--- config.mk ---
export PLATFORM = asap7
export DESIGN_NAME = action_dispatch
export DESIGN_NICKNAME = d
export VERILOG_FILES = /design/src/rtl/action_dispatch_pkg.sv /design/src/rtl/action_dispatch_prio_enc16.sv /design/src/rtl/action_dispatch.sv
export SDC_FILE = /design/constraint.sdc
export NUM_CORES = 1
export LEC_CHECK = 0
export ABC_AREA = 0
export BUFFER_PORTS_ARGS = -buffer_cell BUFx3_ASAP7_75t_R
export CORE_MARGIN = 3
export CORE_UTILIZATION = 49
export CORNER = WC
export DETAILED_ROUTE_END_ITERATION = 10
export HOLD_SLACK_MARGIN = 12.0
export PLACE_DENSITY = 0.9
export SKIP_LAST_GASP = 1
export SLEW_MARGIN = 20
export SYNTH_ARGS = -nofsm -noshare
export SYNTH_HDL_FRONTEND = slang
export SYNTH_SLANG_ARGS = --single-unit
--- constraint.sdc ---
# times in ps, capacitances in fF
create_clock -name clock -period 420 [get_ports clock]
set_clock_uncertainty 10 [all_clocks]
set_input_delay 42 -clock clock [delete_from_list [all_inputs] [get_ports clock]]
set_output_delay 42 -clock clock [all_outputs]
set_load 0.5 [all_outputs]
--- src/rtl/action_dispatch_pkg.sv ---
// Shared definitions for the action-selection and dispatch stages:
// bus widths, packet/aggregation buffer layout defaults and the dispatch FSM encoding.
package action_dispatch_pkg;

    localparam int DEF_ADDR_W    = 11;
    localparam int DEF_DATA_W    = 16;
    localparam int DEF_PKT_WORDS = 4;
    localparam int DEF_AGG_SLOTS = 4;

    localparam logic [DEF_ADDR_W-1:0] DEF_PKT_BASE = 11'h010;
    localparam logic [DEF_ADDR_W-1:0] DEF_AGG_BASE = 11'h100;

    typedef enum logic [2:0] {
        ST_IDLE,
        ST_LOAD,
        ST_SCAN,
        ST_RD,
        ST_XFER,
        ST_AGGW,
        ST_FIN
    } state_t;

endpackage

--- src/rtl/action_dispatch_prio_enc16.sv ---
// Lowest-set-bit priority encoder over a 16-bit destination mask.
module prio_enc16 (
    input  logic [15:0] req,
    output logic [3:0]  idx,
    output logic        valid
);

    // Scanning downward lets the lowest set bit overwrite any higher one.
    always_comb begin
        idx = '0;
        for (int i = 15; i >= 0; i--) begin
            if (req[i]) idx = 4'(i);
        end
    end

    assign valid = |req;

endmodule

--- src/rtl/action_dispatch.sv ---
// Streams one fixed-length packet per destination bit to the TX interface, or copies
// a single packet into the circular aggregation buffer when the aggregation flag is set.
module action_dispatch
    import action_dispatch_pkg::*;
#(
    parameter int                ADDR_W    = DEF_ADDR_W,
    parameter int                DATA_W    = DEF_DATA_W,
    parameter int                PKT_WORDS = DEF_PKT_WORDS,
    parameter logic [ADDR_W-1:0] PKT_BASE  = DEF_PKT_BASE,
    parameter logic [ADDR_W-1:0] AGG_BASE  = DEF_AGG_BASE,
    parameter int                AGG_SLOTS = DEF_AGG_SLOTS
) (
    input  logic              clock,
    input  logic              nrst,
    input  logic              en,
    input  logic              start,
    input  logic [15:0]       action,
    input  logic              for_aggregation,
    output logic [ADDR_W-1:0] mem_addr,
    output logic              mem_rd_en,
    input  logic [DATA_W-1:0] mem_rdata,
    output logic              tx_valid,
    input  logic              tx_ready,
    output logic [3:0]        tx_dest,
    output logic [DATA_W-1:0] tx_data,
    output logic              tx_last,
    output logic              agg_wr_en,
    output logic [ADDR_W-1:0] agg_addr,
    output logic [DATA_W-1:0] agg_data,
    input  logic              agg_clr,
    output logic [2:0]        agg_count,
    output logic              agg_drop,
    output logic              busy,
    output logic              done
);

    localparam int WI_W  = (PKT_WORDS > 1) ? $clog2(PKT_WORDS) : 1;
    localparam int PTR_W = (AGG_SLOTS > 1) ? $clog2(AGG_SLOTS) : 1;

    localparam logic [WI_W-1:0]  LAST_IDX = WI_W'(PKT_WORDS - 1);
    localparam logic [PTR_W-1:0] LAST_PTR = PTR_W'(AGG_SLOTS - 1);
    localparam logic [2:0]       FULL_CNT = 3'(AGG_SLOTS);

    state_t            state, next_state;
    logic [15:0]       mask;
    logic              agg;
    logic [3:0]        cur_dest;
    logic [WI_W-1:0]   word_idx;
    logic [PTR_W-1:0]  wr_ptr;
    logic              xfer_first;
    logic [DATA_W-1:0] data_hold;

    logic [3:0]        enc_idx;
    logic              enc_valid;
    logic              is_last;
    logic              agg_full;
    logic [15:0]       mask_rest;

    prio_enc16 u_prio_enc16 (
        .req   (mask),
        .idx   (enc_idx),
        .valid (enc_valid)
    );

    assign is_last   = (word_idx == LAST_IDX);
    assign agg_full  = (agg_count == FULL_CNT);
    assign mask_rest = mask & ~(16'(1) << cur_dest);
    assign busy      = (state != ST_IDLE);

    always_ff @(posedge clock or negedge nrst) begin
        if (!nrst) state <= ST_IDLE;
        else       state <= next_state;
    end

    // NOTE: every output and next_state gets a default before the case; a path that
    // skips an assignment would otherwise infer a latch.
    always_comb begin
        next_state = state;
        mem_rd_en  = 1'b0;
        mem_addr   = '0;
        tx_valid   = 1'b0;
        tx_data    = '0;
        tx_dest    = '0;
        tx_last    = 1'b0;
        agg_wr_en  = 1'b0;
        agg_addr   = '0;
        agg_data   = '0;
        agg_drop   = 1'b0;
        done       = 1'b0;

        case (state)
            ST_IDLE: if (start && en) next_state = ST_LOAD;
            ST_LOAD: begin
                if (agg && agg_full) begin
                    agg_drop   = 1'b1;
                    next_state = ST_FIN;
                end else if (agg)       next_state = ST_RD;
                else if (mask == '0)    next_state = ST_FIN;
                else                    next_state = ST_SCAN;
            end
            ST_SCAN: next_state = enc_valid ? ST_RD : ST_FIN;
            ST_RD: begin
                mem_rd_en  = 1'b1;
                mem_addr   = PKT_BASE + ADDR_W'(word_idx);
                next_state = agg ? ST_AGGW : ST_XFER;
            end
            ST_XFER: begin
                // Read data is live only in the first XFER cycle; a stall replays the held copy.
                tx_valid = 1'b1;
                tx_data  = xfer_first ? mem_rdata : data_hold;
                tx_dest  = cur_dest;
                tx_last  = is_last;
                if (tx_ready) begin
                    if (!is_last)              next_state = ST_RD;
                    else if (mask_rest != '0)  next_state = ST_SCAN;
                    else                       next_state = ST_FIN;
                end
            end
            ST_AGGW: begin
                agg_wr_en  = 1'b1;
                agg_addr   = AGG_BASE + ADDR_W'(wr_ptr) * ADDR_W'(PKT_WORDS) + ADDR_W'(word_idx);
                agg_data   = mem_rdata;
                next_state = is_last ? ST_FIN : ST_RD;
            end
            ST_FIN: begin
                done       = 1'b1;
                next_state = ST_IDLE;
            end
            default: next_state = ST_IDLE;
        endcase
    end

    // The mask and flag travel with the start strobe, so they are captured on acceptance.
    always_ff @(posedge clock or negedge nrst) begin
        if (!nrst) begin
            mask       <= '0;
            agg        <= 1'b0;
            cur_dest   <= '0;
            word_idx   <= '0;
            xfer_first <= 1'b0;
            data_hold  <= '0;
        end else begin
            case (state)
                ST_IDLE: begin
                    if (start && en) begin
                        mask     <= action;
                        agg      <= for_aggregation;
                        word_idx <= '0;
                    end
                end
                ST_SCAN: cur_dest <= enc_idx;
                ST_RD:   xfer_first <= 1'b1;
                ST_XFER: begin
                    xfer_first <= 1'b0;
                    if (xfer_first) data_hold <= mem_rdata;
                    if (tx_ready) begin
                        if (is_last) begin
                            mask[cur_dest] <= 1'b0;
                            word_idx       <= '0;
                        end else begin
                            word_idx <= word_idx + 1'b1;
                        end
                    end
                end
                ST_AGGW: word_idx <= is_last ? '0 : word_idx + 1'b1;
                default: ;
            endcase
        end
    end

    // A clear from the consumer outranks a slot commit in the same cycle.
    always_ff @(posedge clock or negedge nrst) begin
        if (!nrst) begin
            wr_ptr    <= '0;
            agg_count <= '0;
        end else if (agg_clr) begin
            wr_ptr    <= '0;
            agg_count <= '0;
        end else if (state == ST_AGGW && is_last) begin
            wr_ptr    <= (wr_ptr == LAST_PTR) ? '0 : wr_ptr + 1'b1;
            agg_count <= agg_count + 3'd1;
        end
    end

endmodule

Word-level counts from Yosys, hierarchy flattened
Index checks and enable logic that the tools add are counted.

word-level totals
  register bits after elaboration = 48
  latch bits = 0
  memory bits (writable) = 0
  ROM bits = 0
  output and inout bits = 68
  memories = 0

cells by class
  add/subtract/negate cells = 6
  multipliers = 0
  divide/modulo/power cells = 0
  $lt $le $gt $ge = 2
  equality and inequality tests = 12
  shifts and indexed selects = 1
  muxes and demuxes = 56
  bitwise logic cells = 4
  reduce and logical (&&, ||, !) cells = 17

operators by type and width
  operator                                              number
  2-to-1 mux 16 bit                                     6
  2-to-1 mux 4 bit                                      17
  2-to-1 mux 3 bit                                      11
  bitwise AND 16 bit                                    2
  NOT 16 bit                                            2
  one-hot mux 16 bit (2 select lines)                   1
  one-hot mux 3 bit (6 select lines)                    1
  zero test 16 bit                                      1
  nonzero test 16 bit                                   1
  OR reduction 16 bit                                   1
  << shifter 1 x 4 -> 16 bit (first input constant)     1
  equality test 3 bit (second input constant)           4
  2-to-1 mux 2 bit                                      6
  adder 10 x 2 -> 11 bit                                1
  2-to-1 mux 11 bit                                     1
  adder 9 x 4 -> 10 bit (first input constant)          1
  2-to-1 mux 1 bit                                      9
  adder 5 x 2 -> 6 bit (first input constant)           1
  equality test 3 x 2 -> 1 bit (second input constant)  2
  2-to-1 mux 6 bit                                      1
  inequality test 2 bit (second input constant)         3
  one-hot mux 2 bit (3 select lines)                    1
  nonzero test 2 bit                                    3
  nonzero test 3 bit                                    2
  13 further kinds                                      19

Logic depth before layout (Yosys ltp)
Gate-level depths: netlist of run 1.

  word-level depth = 16
  mapped depth = 8
  gate-level depth less buffers = 7

Modules after synthesis
A second synthesis of run 1 with hierarchy kept.

unflattened totals
  cell total of the unflattened synthesis = 439
  area, all modules = 52.780 µm²

by module, submodules not included
  module           instances  cells each  area each (µm²)  sequential area each (µm²)
  action_dispatch  1          403         49.732           18.196
  prio_enc16       1          36          3.047            0.000

Worst setup path before layout of run 1
OpenSTA, ideal clock, no wires.

  path kind = register -> register
  from = reg state[2]
  to = reg mask[10]
  library setup time = 34.0 ps
  arrival = 370.9 ps
  data required time = 376.0 ps
  slack = 5.0 ps
  stages on the path, launching flop included = 8
  path buffers = 2
  period minus slack after synthesis = 415.0 ps
  cells stage by stage = DFFASRHQNx1 > BUFx6f > AND3x4 > AOI211x1 > NOR3x2 > BUFx12f > AOI21x1 > AO21x2

between the ends
  word-level cells in the longest chain between the ends = 3
  elaborated cells on any way between the ends = 8

ends and longest elaborated chain
  element                                                                       line                    RTL
  start, declared                                                               action_dispatch.sv:44   state_t state, next_state;
  start signal, assigned                                                        action_dispatch.sv:72   else state <= next_state;
  equality test 3 bit / zero test 3 bit (equally long branches)                 action_dispatch.sv:143  case (state)
  inequality test 2 bit (no line) / nonzero test 2 bit (equally long branches)  --
  AND reduction 4 bit (no line)                                                 --
  end signal, assigned                                                          action_dispatch.sv:146  mask <= action;
  end, declared                                                                 action_dispatch.sv:45   logic [15:0] mask;

Parallel ways exist; a longest one is shown, timed or not.
A chain may end at the register's enable or synchronous reset.

Final worst setup path of run 1
  from = reg state[1]
  to = reg wr_ptr[1]

between the ends
  word-level cells in the longest chain between the ends = 3

ends and longest elaborated chain
  element                       line                    RTL
  equality test 3 bit           action_dispatch.sv:179  end else if (state == ST_AGGW && is_last) begin
  logical AND 1 bit             action_dispatch.sv:179
  nonzero test 2 bit (no line)  --
  end signal, assigned          action_dispatch.sv:180  wr_ptr <= (wr_ptr == LAST_PTR) ? '0 : wr_ptr + 1'b1;
  end, declared                 action_dispatch.sv:49   logic [PTR_W-1:0] wr_ptr;

No other way between the ends.

==> results of run 1 <==
-- logic make-up after synthesis --
kind of cell / after synthesis
buffers and inverters: 60
other: 2
and+or+nand+nor: 146
xor gates and xnor gates: 2
AOI/OAI and AO/OA: 127
DFF: 48
-- sequential cells by signal, indices dropped and copies added (netlist names) --
signal,flops
data_hold,16
mask,16
cur_dest,4
agg_count,3
state,3
word_idx,2
wr_ptr,2
agg,1
xfer_first,1
-- final timing paths --
kind	start	to	slack, ps	cells after the start
setup reg to reg	state[1]$_DFFE_PN0P_	wr_ptr[1]$_DFFE_PN0P_	-72	10
hold reg to reg	cur_dest[2]$_DFFE_PN0P_	cur_dest[2]$_DFFE_PN0P_	100	1
max in group asynchronous	nrst	mask[15]$_DFFE_PN0P_	316	5
setup / recovery	state[1]$_DFFE_PN0P_	wr_ptr[1]$_DFFE_PN0P_	-72	10
min in group asynchronous	nrst	data_hold[2]$_DFFE_PN0P_	21	5
hold / removal	action[7]	mask[7]$_DFFE_PN0P_	16	4
-- layer usage --
layer	part of all wire, %	vias to the layer above	wire length (µm)
M1	-	1807	-
M2	30	2719	554
M3	51	500	930
M4	14	67	255
M5	5.1	0	94
M6	0	0	0
M7	0	-	0
-- critical path: stages, from the launching register on --
cell and delay, ps:
DFFASRHQNx1 117, BUFx3 43, INVx4 11, OR3x2 60
INVx4 26, BUFx3 31, BUFx2 29, NAND2x2 18
OR2x2 46, XOR2x2 54, AND2x2 30
-- synth_stat cells, types with 8 or more instances --
master and number:
AND2x2 48, AND3x1 17, AND4x1 8, AO21x1 54, AO21x2 10, AOI21x1 17
BUFx2 25, DFFASRHQNx1 48, INVx1 24, NAND2x1 27, NOR2x1 28, OAI21x1 20
-- through the flow --
step	hold WS, ps	instances	power (W)	setup TNS, ps	setup slack (ps)
final	15.9	746	0.000787	-3577	-72.3
after floorplan	3.75	445	0.000543	0	5.04
after global routing	10.7	746	0.000813	-4390	-83.4
after detailed placement	67.0	610	0.000626	-3.14	-1.85
after global placement	66.4	610	0.000616	0	3.13
after CTS	12.0	724	0.000735	-1932	-46.9
-- final cells by class --
cell class / count / area (µm²)
Multi-Input combinational cell: 275 / 28.4
Timing Repair Buffer: 252 / 22.9
Fill cell: 358 / 20.6
Sequential cell: 48 / 18.2
Tie cell: 62 / 2.71
Tap cell: 72 / 2.10
Inverter: 27 / 1.40
Clock buffer: 5 / 0.365
Clock inverter: 3 / 0.277
Timing Repair inverter: 2 / 0.146
-- report_power, final --
group	internal [W]	switching [W]	leakage [nW]
registers	0.000157	0.0000476	102
logic	0.000284	0.000248	1000
clock network	0.0000132	0.0000370	9.31
total	0.000453	0.000332	1110
-- timing repair --
item / CTS / global route
pin swaps: 20 / 16
endpoints found under the setup margin: 67 / 76
gates cloned: 3 / 3
setup buffers: 24 / 21
hold buffers: 80 / 2
endpoints found under the hold margin: 89 / 2
==> results.py, run 1 <==
metrics = {
    "floorplan": {
        "start_util_pct": 51.0,
        "design.die.area_um2": 258,
        "die_x_um": 16.0,
        "io_pins": 107,
        "die_h_um": 16.0,
        "core_area_um2": 97.1,
        "rows": 36,
    },
    "run_status": {
        "status": "finished with violations",
        "violations": "setup timing",
    },
    "synth": {
        "synth_cell_types": 39,
        "avgSynthCellArea_um2": 0.129,
        "synth_area_leaders": "DFFASRHQNx1 (37%), AO21x1 (9.5%), AND2x2 (8.5%), NOR2x1 (4.9%), NAND2x1 (4.8%)",
        "synth_compound_area_share_pct": 26.7,
        "synth-simple-area-share_pct": 27.2,
        "synth_adder_area_share_pct": 0,
        "synth_xor_area_share_pct": 0.678,
        "syn_area_um2": 49.5,
        "synth_comb_area_leader": "simple AND/OR/NAND/NOR gates",
        "yosysSeqAreaShare_pct": 36.8,
        "synth_ff_type": "DFFASRHQNx1",
        "postSynthCellCount": 385,
        "synth_top_area_share_pct": 36.8,
        "ys_seq_elements": 48,
        "synth-async-reset-ratio_pct": 100,
        "yosys_warnings": 1,
        "yosys.area.top_type": "DFFASRHQNx1",
    },
    "grt": {
        "use_m4_pct": 2.85,
        "busiest_layer": "M3",
        "use_m3_pct": 15.9,
        "grt_overflow_total": 0,
        "track_usage_pct": 7.32,
        "grt_pass1_wl_um": 2480,
        "grt_max_degree": 49,
        "grt_use_m2_pct": 14.3,
        "grt_pass1_vias": 4600,
    },
    "routing": {
        "vias": 5093,
        "drt_iter0_drc": 134,
        "routedWlPerCell_um": 2.46,
        "drc": 0,
        "dr.pass1.iters": 4,
        "detail_route.vias_per_cell": 6.83,
        "wl_um": 1830,
        "ant_nets": 0,
    },
    "clock_tree": {
        "cts_root_buffer": "BUFx2",
        "clk_pin_slew_ps": 77,
        "clk_latency_ps": 90,
        "tritoncts": "built",
        "cts.sinks": 48,
        "cts-htree-levels": 2,
        "numCtsBuffers": 5,
        "clk_path_buf_depth": 2,
    },
    "critical_path": {
        "crit_arrival_ps": 557,
        "crit_fanout": 5,
        "cp.required_ps": 484,
        "critPathLaunchType": "flip-flop",
        "critPathKind": "flip-flop to flip-flop",
        "worstSetupEndpointType": "flip-flop",
    },
    "timing": {
        "min_period_ps": 492,
        "tightest_slew_ps": 142,
        "fin_ws_ps": -72.3,
        "rsz0062_at_grt": "yes",
        "fin_crit_sh_pct": 117,
        "finalSetupViolations": 75,
        "hold_viol_final": 0,
        "clock.fmax_mhz": 2030,
        "slew_headroom_pct": 55.5,
        "drv_slew": 0,
    },
    "finish": {
        "layout_common_cells": "BUFx2 (135), BUFx3 (79), AO21x1 (54)",
        "area_growth_pct": 54.6,
        "mostFrequentLayoutCell": "BUFx2",
        "final_area_um2": 76.5,
        "antenna_cells": 0,
        "drive_gt1_share_pct": 52.2,
        "layout.nets": 712,
        "final_util_pct": 78.8,
    },
    "worst_hold_path": {
        "hold_class": "primary input to flip-flop",
    },
    "place": {
        "hpwlAfterDp_um": 1100,
        "place_area_um2": 62.2,
        "gp_congestion": 0.582,
        "portBuffers": 92,
    },
    "power_and_ir_drop": {
        "powerDensity_nw_per_um2": 10300,
        "peakVddDrop_v": 0.00441,
        "p_leak_nw": 1110,
    },
    "run": {
        "maxCapViolCount": 0,
    },
}
(Power assumes the default switching activity.)
==> run 2: changes to the inputs <==
- ABC_AREA: 0 -> 1
- CORE_UTILIZATION: 49 -> 50
- PLACE_DENSITY: 0.9 -> 0.89
- clock period: 420 -> 566 ps (I/O delays scaled with it)
==> run 2 against run 1 <==
Effect of this change:
- the run now ends clean
- die area down 2.8%
- clock power down 19%
- combinational power down 49%
- flip-flop and latch count unchanged
- sequential share of layout area up 6.0 points
- non-clock buffer count down 135
- sequential power down 24%
- total power down 41%
- via count down 21%
- routed wire length down 30%
- register-to-register slack better by 120 ps
- critical path type is now flip-flop to output pin
==> results.py, run 2 <==
metrics = {
    "run_status": {
        "status": "finished clean",
    },
    "synth": {
        "yosysSeqAreaShare_pct": 37.7,
        "synth-async-reset-ratio_pct": 100,
        "yosysMostFrequentCell": "AO21x1",
        "ys_seq_elements": 48,
        "yosys.area.top_type": "DFFASRHQNx1",
        "yosys-top-cells-count": "AO21x1 (80), NOR2x1 (67), INVx1 (52)",
        "synth_top_area_share_pct": 37.7,
        "syn_area_um2": 48.2,
        "synth_cell_types": 28,
        "avgSynthCellArea_um2": 0.118,
        "yosys_warnings": 1,
        "synth_ff_type": "DFFASRHQNx1",
        "postSynthCellCount": 409,
        "synth_area_leaders": "DFFASRHQNx1 (38%), AO21x1 (15%), NOR2x1 (12%), AND2x2 (7.1%), BUFx2 (4.8%)",
    },
    "clock_tree": {
        "cts.sinks": 48,
        "numCtsBuffers": 5,
        "cts-htree-levels": 2,
        "cts_resized": 0,
        "cts_setup_buffers": 0,
        "clk_latency_ps": 90,
        "ctsHoldBuffers": 19,
        "cts_root_buffer": "BUFx2",
        "clk_pin_slew_ps": 76,
        "tritoncts": "built",
        "clk_path_buf_depth": 2,
    },
    "critical_path": {
        "cpMaxStageDelayCell": "DFFASRHQNx1",
        "cp.buffers_inverters": 2,
        "crit_family": "flip-flops",
        "crit_fanout": 29,
        "critPathLaunchType": "flip-flop",
        "worstSetupEndpointType": "output pin",
        "crit_chain": "INVx2 > NOR2x1 > AO21x1 > AND2x2 > BUFx3",
        "r2r_start": "state[2]$_DFFE_PN0P_",
        "max_stage_delay_ps": 137,
        "cp.required_ps": 499,
        "crit_start": "xfer_first$_DFFE_PN0P_",
        "crit_arrival_ps": 480,
        "critPathKind": "flip-flop to output pin",
    },
    "grt": {
        "grt_pass1_wl_um": 1940,
        "grt_overflow_total": 0,
        "track_usage_pct": 6.02,
        "grt_max_degree": 40,
        "grt_pass1_vias": 3759,
    },
    "place": {
        "hpwlAfterDp_um": 1060,
        "pre_cts_ws_ps": 65.4,
        "portBuffers": 92,
        "gp_congestion": 0.560,
    },
    "finish": {
        "layout_common_cells": "BUFx3 (93), AO21x1 (80), NOR2x1 (67)",
        "area_growth_pct": 26.5,
        "mostFrequentLayoutCell": "BUFx3",
        "layout.nets": 598,
        "drive_gt1_share_pct": 32.0,
        "antenna_cells": 0,
        "largestRegisters": "data_hold (16), mask (16), cur_dest (4)",
    },
    "timing": {
        "rsz0062_at_grt": "no",
        "drv_slew": 0,
        "fin_crit_sh_pct": 96.6,
        "hold_viol_final": 0,
        "setup_tns_ps": 0,
        "clock.fmax_mhz": 1830,
        "fin_ws_ps": 19.1,
        "finalSetupViolations": 0,
        "tightest_slew_ps": 189,
        "min_period_ps": 547,
        "holdWs_ps": 10.8,
        "slew_headroom_pct": 40.8,
    },
    "power_and_ir_drop": {
        "powerDensity_nw_per_um2": 7630,
        "p_leak_nw": 723,
        "peakVddDrop_v": 0.00329,
        "p_total_w": 0.000465,
    },
    "floorplan": {
        "start_util_pct": 52.2,
        "rows": 35,
        "die_h_um": 15.8,
        "core_area_um2": 92.4,
        "io_pins": 107,
        "design.die.area_um2": 250,
        "die_x_um": 15.8,
    },
    "worst_hold_path": {
        "min_from": "tx_ready",
        "hold_class": "primary input to flip-flop",
    },
    "routing": {
        "vias": 4033,
        "routedWlPerCell_um": 2.04,
        "drc": 0,
        "drt_iter0_drc": 60,
        "dr.pass1.iters": 4,
        "wl_um": 1290,
        "detail_route.vias_per_cell": 6.40,
        "ant_nets": 0,
    },
    "run": {
        "maxCapViolCount": 0,
    },
}
-- run 2: cell types whose count changed after synthesis, moves of 5 or more --
cell and change:
AND2x2 -9, AND3x1 +5, AO21x1 +26, AO21x2 -9, AO32x1 -6, BUFx2 +7
INVx1 +28, NAND2x1 -13, NOR2x1 +39, OAI21x1 -16
-- run 2: layout make-up --
class                      count  area [µm²]
fill                         527        31.3
multi-input combinational    271        25.0
sequential                    48        18.2
timing repair buffer         117        9.96
tie                           62        2.71
inverter                      54        2.41
tap                           70        2.04
clock buffer                   6       0.569
clock inverter                 2       0.160
-- run 2: tightest hold or removal path, stage by stage --
cell and delay (ps):
BUFx3 18, INVx1 9, AND2x2 30, INVx1 19, NAND2x1 16
-- run 2: metrics by stage --
| stage | cell area, µm² | cells | util [%] |
|---|---|---|---|
| finish | 61.0 | 630 | 66.1 |
| global route | 61.0 | 630 | 66.1 |
| detailed placement | 58.9 | 603 | 63.8 |
| floorplan | 50.9 | 469 | - |
| global placement | 58.9 | 603 | 63.8 |
| CTS | 61.0 | 630 | 66.1 |
-- run 2: logic make-up after synthesis --
group / synth area share [%]
buf+inv: 10.3
simple gates: 29.4
compound gates: 22.4
flops: 37.7
other cells: 0.181
-- run 2: report_power, final --
part           switching, W  leakage [nW]  total [W]  internal, W
combinational      0.000142           607   0.000270     0.000127
clock             0.0000261          11.4  0.0000406    0.0000144
sequential        0.0000388           104   0.000155     0.000116
-- run 2: metal layers --
| metal | GRT usage [%] | wire [µm] | share of wire (%) | vias up |
|---|---|---|---|---|
| M4 | 3.09 | 198 | 15 | 56 |
| M2 | 12.2 | 420 | 33 | 2131 |
| M6 | 0 | 0 | 0 | 0 |
| M5 | 2.23 | 74 | 5.7 | 0 |
| M1 | - | - | - | 1538 |
| M3 | 11.9 | 594 | 46 | 308 |
| M7 | 0 | 0 | 0 | - |
-- run 2: worst paths after layout --
kind / to / slack (ps) / cells past startpoint
min: state[2]$_DFFE_PN0P_ / 11 / 5
max in group asynchronous: data_hold[10]$_DFFE_PN0P_ / 400 / 4
max: tx_data[7] / 19 / 5
min reg2reg: data_hold[15]$_DFFE_PN0P_ / 92 / 2
min in group asynchronous: data_hold[9]$_DFFE_PN0P_ / 17 / 3
max reg2reg: mask[3]$_DFFE_PN0P_ / 44 / 7
==> run 3: changes to the inputs <==
- CELL_PAD_IN_SITES_DETAIL_PLACEMENT: unset -> 0
- CELL_PAD_IN_SITES_GLOBAL_PLACEMENT: unset -> 2
- CORE_UTILIZATION: 50 -> 30
- PLACE_DENSITY: 0.89 -> 0.88
==> run 3 against run 2 <==
Effect of this change:
- total power grew 1.0%
- critical path depth is the same
- highest routed layer unchanged
- sequential power is essentially flat
- cell area grew 1.7%
- largest power group unchanged
- via count shrank 3.9%
- final cell count grew 3.5%
- routed wire length grew 3.6%
- combinational power is essentially flat
- first-iteration DRC count grew 110%
- core utilization shrank 27 points
==> results.py, run 3 (synthesis gave the netlist of run 2 again) <==
metrics = {
    "critical_path": {
        "rr_worst_depth": 8,
        "reg2reg_to": "mask[6]$_DFFE_PN0P_",
        "cpMaxStageDelayCell": "DFFASRHQNx1",
        "crit_fanout": 29,
        "worstSetupEndpointType": "output pin",
        "crit_arrival_ps": 468,
        "critPathLaunchType": "flip-flop",
        "cp.required_ps": 499,
        "max_stage_delay_ps": 127,
        "critPathKind": "flip-flop to output pin",
        "r2r_start": "state[0]$_DFFE_PN0P_",
        "r2r_slack_ps": 54,
        "crit_chain": "INVx2 > NOR2x1 > AO21x1 > AND2x2 > BUFx3",
    },
    "place": {
        "dp.cells": 625,
        "hpwlAfterDp_um": 1080,
        "gp_congestion": 0.513,
        "portBuffers": 92,
        "pre_cts_ws_ps": 67.7,
    },
    "routing": {
        "wl_m3_um": 566,
        "routedWlPerCell_um": 2.05,
        "wl_m4_um": 166,
        "vias": 3874,
        "dr.pass1.iters": 4,
        "detail_route.vias_per_cell": 5.94,
        "wl_um": 1340,
        "ant_nets": 0,
        "wirelength_m2_um": 535,
        "drc": 0,
        "drt_iter0_drc": 123,
    },
    "finish": {
        "multi_input_area_um2": 25.0,
        "stdcell_count": 652,
        "nFillCells": 817,
        "seq_area_um2": 18.2,
        "area_growth_pct": 28.7,
        "antenna_cells": 0,
        "layout.nets": 598,
        "mostFrequentLayoutCell": "BUFx3",
        "largestRegisters": "data_hold (16), mask (16), cur_dest (4)",
        "drive_gt1_share_pct": 32.0,
        "layout_common_cells": "BUFx3 (94), AO21x1 (80), NOR2x1 (67)",
    },
    "grt": {
        "grt_pass1_wl_um": 2000,
        "grt_pass1_vias": 3602,
        "grt_overflow_total": 0,
        "grt_use_m2_pct": 9.80,
        "use_m3_pct": 8.09,
        "track_usage_pct": 4.53,
        "busiest_layer": "M2",
        "grt_max_degree": 49,
        "use_m4_pct": 2.78,
    },
    "worst_hold_path": {
        "min_from": "action[9]",
        "hold_end": "mask[9]$_DFFE_PN0P_",
        "whs_path_depth": 3,
        "hold_class": "primary input to flip-flop",
    },
    "clock_tree": {
        "cts.sinks": 48,
        "cts_root_buffer": "BUFx4",
        "tritoncts": "built",
        "clk_path_buf_depth": 2,
        "clk_latency_ps": 86,
        "cts_setup_buffers": 0,
        "clk_pin_slew_ps": 40,
        "ctsHoldBuffers": 14,
        "numCtsBuffers": 5,
        "cts-htree-levels": 2,
        "cts_resized": 0,
    },
    "timing": {
        "setup_tns_ps": 0,
        "hold_viol_final": 0,
        "slew_headroom_pct": 38.9,
        "min_period_ps": 534,
        "clock.fmax_mhz": 1870,
        "fin_crit_sh_pct": 94.4,
        "finalSetupViolations": 0,
        "rsz0062_at_grt": "no",
        "fin_ws_ps": 31.8,
        "tightest_slew_ps": 196,
        "holdWs_ps": 15.1,
        "drv_slew": 0,
    },
    "run": {
        "maxCapViolCount": 0,
    },
    "floorplan": {
        "start_util_pct": 30.7,
        "core_area_um2": 157,
        "die_h_um": 18.7,
        "design.die.area_um2": 349,
        "die_x_um": 18.7,
        "io_pins": 107,
        "rows": 46,
    },
    "power_and_ir_drop": {
        "p_total_w": 0.000470,
        "p_int_w": 0.000264,
        "clkPwrFrac_pct": 9.8,
        "p_sw_share_pct": 43.6,
        "p_leak_nw": 732,
        "p_switching_w": 0.000205,
        "seq_power_share_pct": 32.9,
        "powerDensity_nw_per_um2": 7580,
        "combPwrFrac_pct": 57.3,
        "peakVddDrop_v": 0.00199,
    },
    "run_status": {
        "status": "finished clean",
    },
}
## run 3: changes by cell type in the layout (fill, tap and decap cells not counted)
cell / change
BUFx10: +1
BUFx12f: +1
BUFx2: -6
BUFx3: +1
BUFx4: +5
BUFx6f: -1
INVx4: -1
## run 3: worst max path at each step
stage	from	to	slack, ps
after global placement	state[0]$_DFFE_PN0P_	mask[1]$_DFFE_PN0P_	79
after floorplan	state[0]$_DFFE_PN0P_	mask[10]$_DFFE_PN0P_	112
after CTS	xfer_first$_DFFE_PN0P_	tx_data[2]	30
final	xfer_first$_DFFE_PN0P_	tx_data[2]	32
after global routing	xfer_first$_DFFE_PN0P_	tx_data[3]	9
after detailed placement	state[0]$_DFFE_PN0P_	mask[6]$_DFFE_PN0P_	68
## run 3: layout make-up
type | instances | share of cell area, %
Clock inverter | 1 | 0.117
Tie cell | 62 | 4.37
Sequential cell | 48 | 29.3
Tap cell | 92 | 4.32
Multi-Input combinational cell | 271 | 40.3
Clock buffer | 7 | 1.27
Timing Repair Buffer | 117 | 16.5
Inverter | 54 | 3.88
## run 3: metal layers
layer  up-vias  share of wire, %
M1        1538                 -
M2        2049                40
M3         230                42
M4          57                12
M5           0               4.9
M6           0                 0
M7           -                 0
## run 3: per-stage QoR
step	instance area, µm²	util, %
finish	62.1	39.5
global route	62.1	39.5
floorplan	50.9	-
CTS	61.4	39.1
global placement	59.5	37.9
detailed placement	59.5	37.9
## run 3: critical path: cells and delay by family (launching register included)
family	cells	cell delay, ps
flip-flops	1	127
AO/OA/AOI/OAI	1	40
buffers and inverters	2	138
AND/OR/NAND/NOR	2	74
## run 3: power by group through the flow
stage               logic (W)  clock network (W)  registers (W)
global route         0.000287          0.0000492       0.000157
detailed placement   0.000268                  0       0.000157
finish               0.000269          0.0000459       0.000155
global placement     0.000266                  0       0.000156
CTS                  0.000271          0.0000470       0.000155
floorplan            0.000229                  0       0.000151
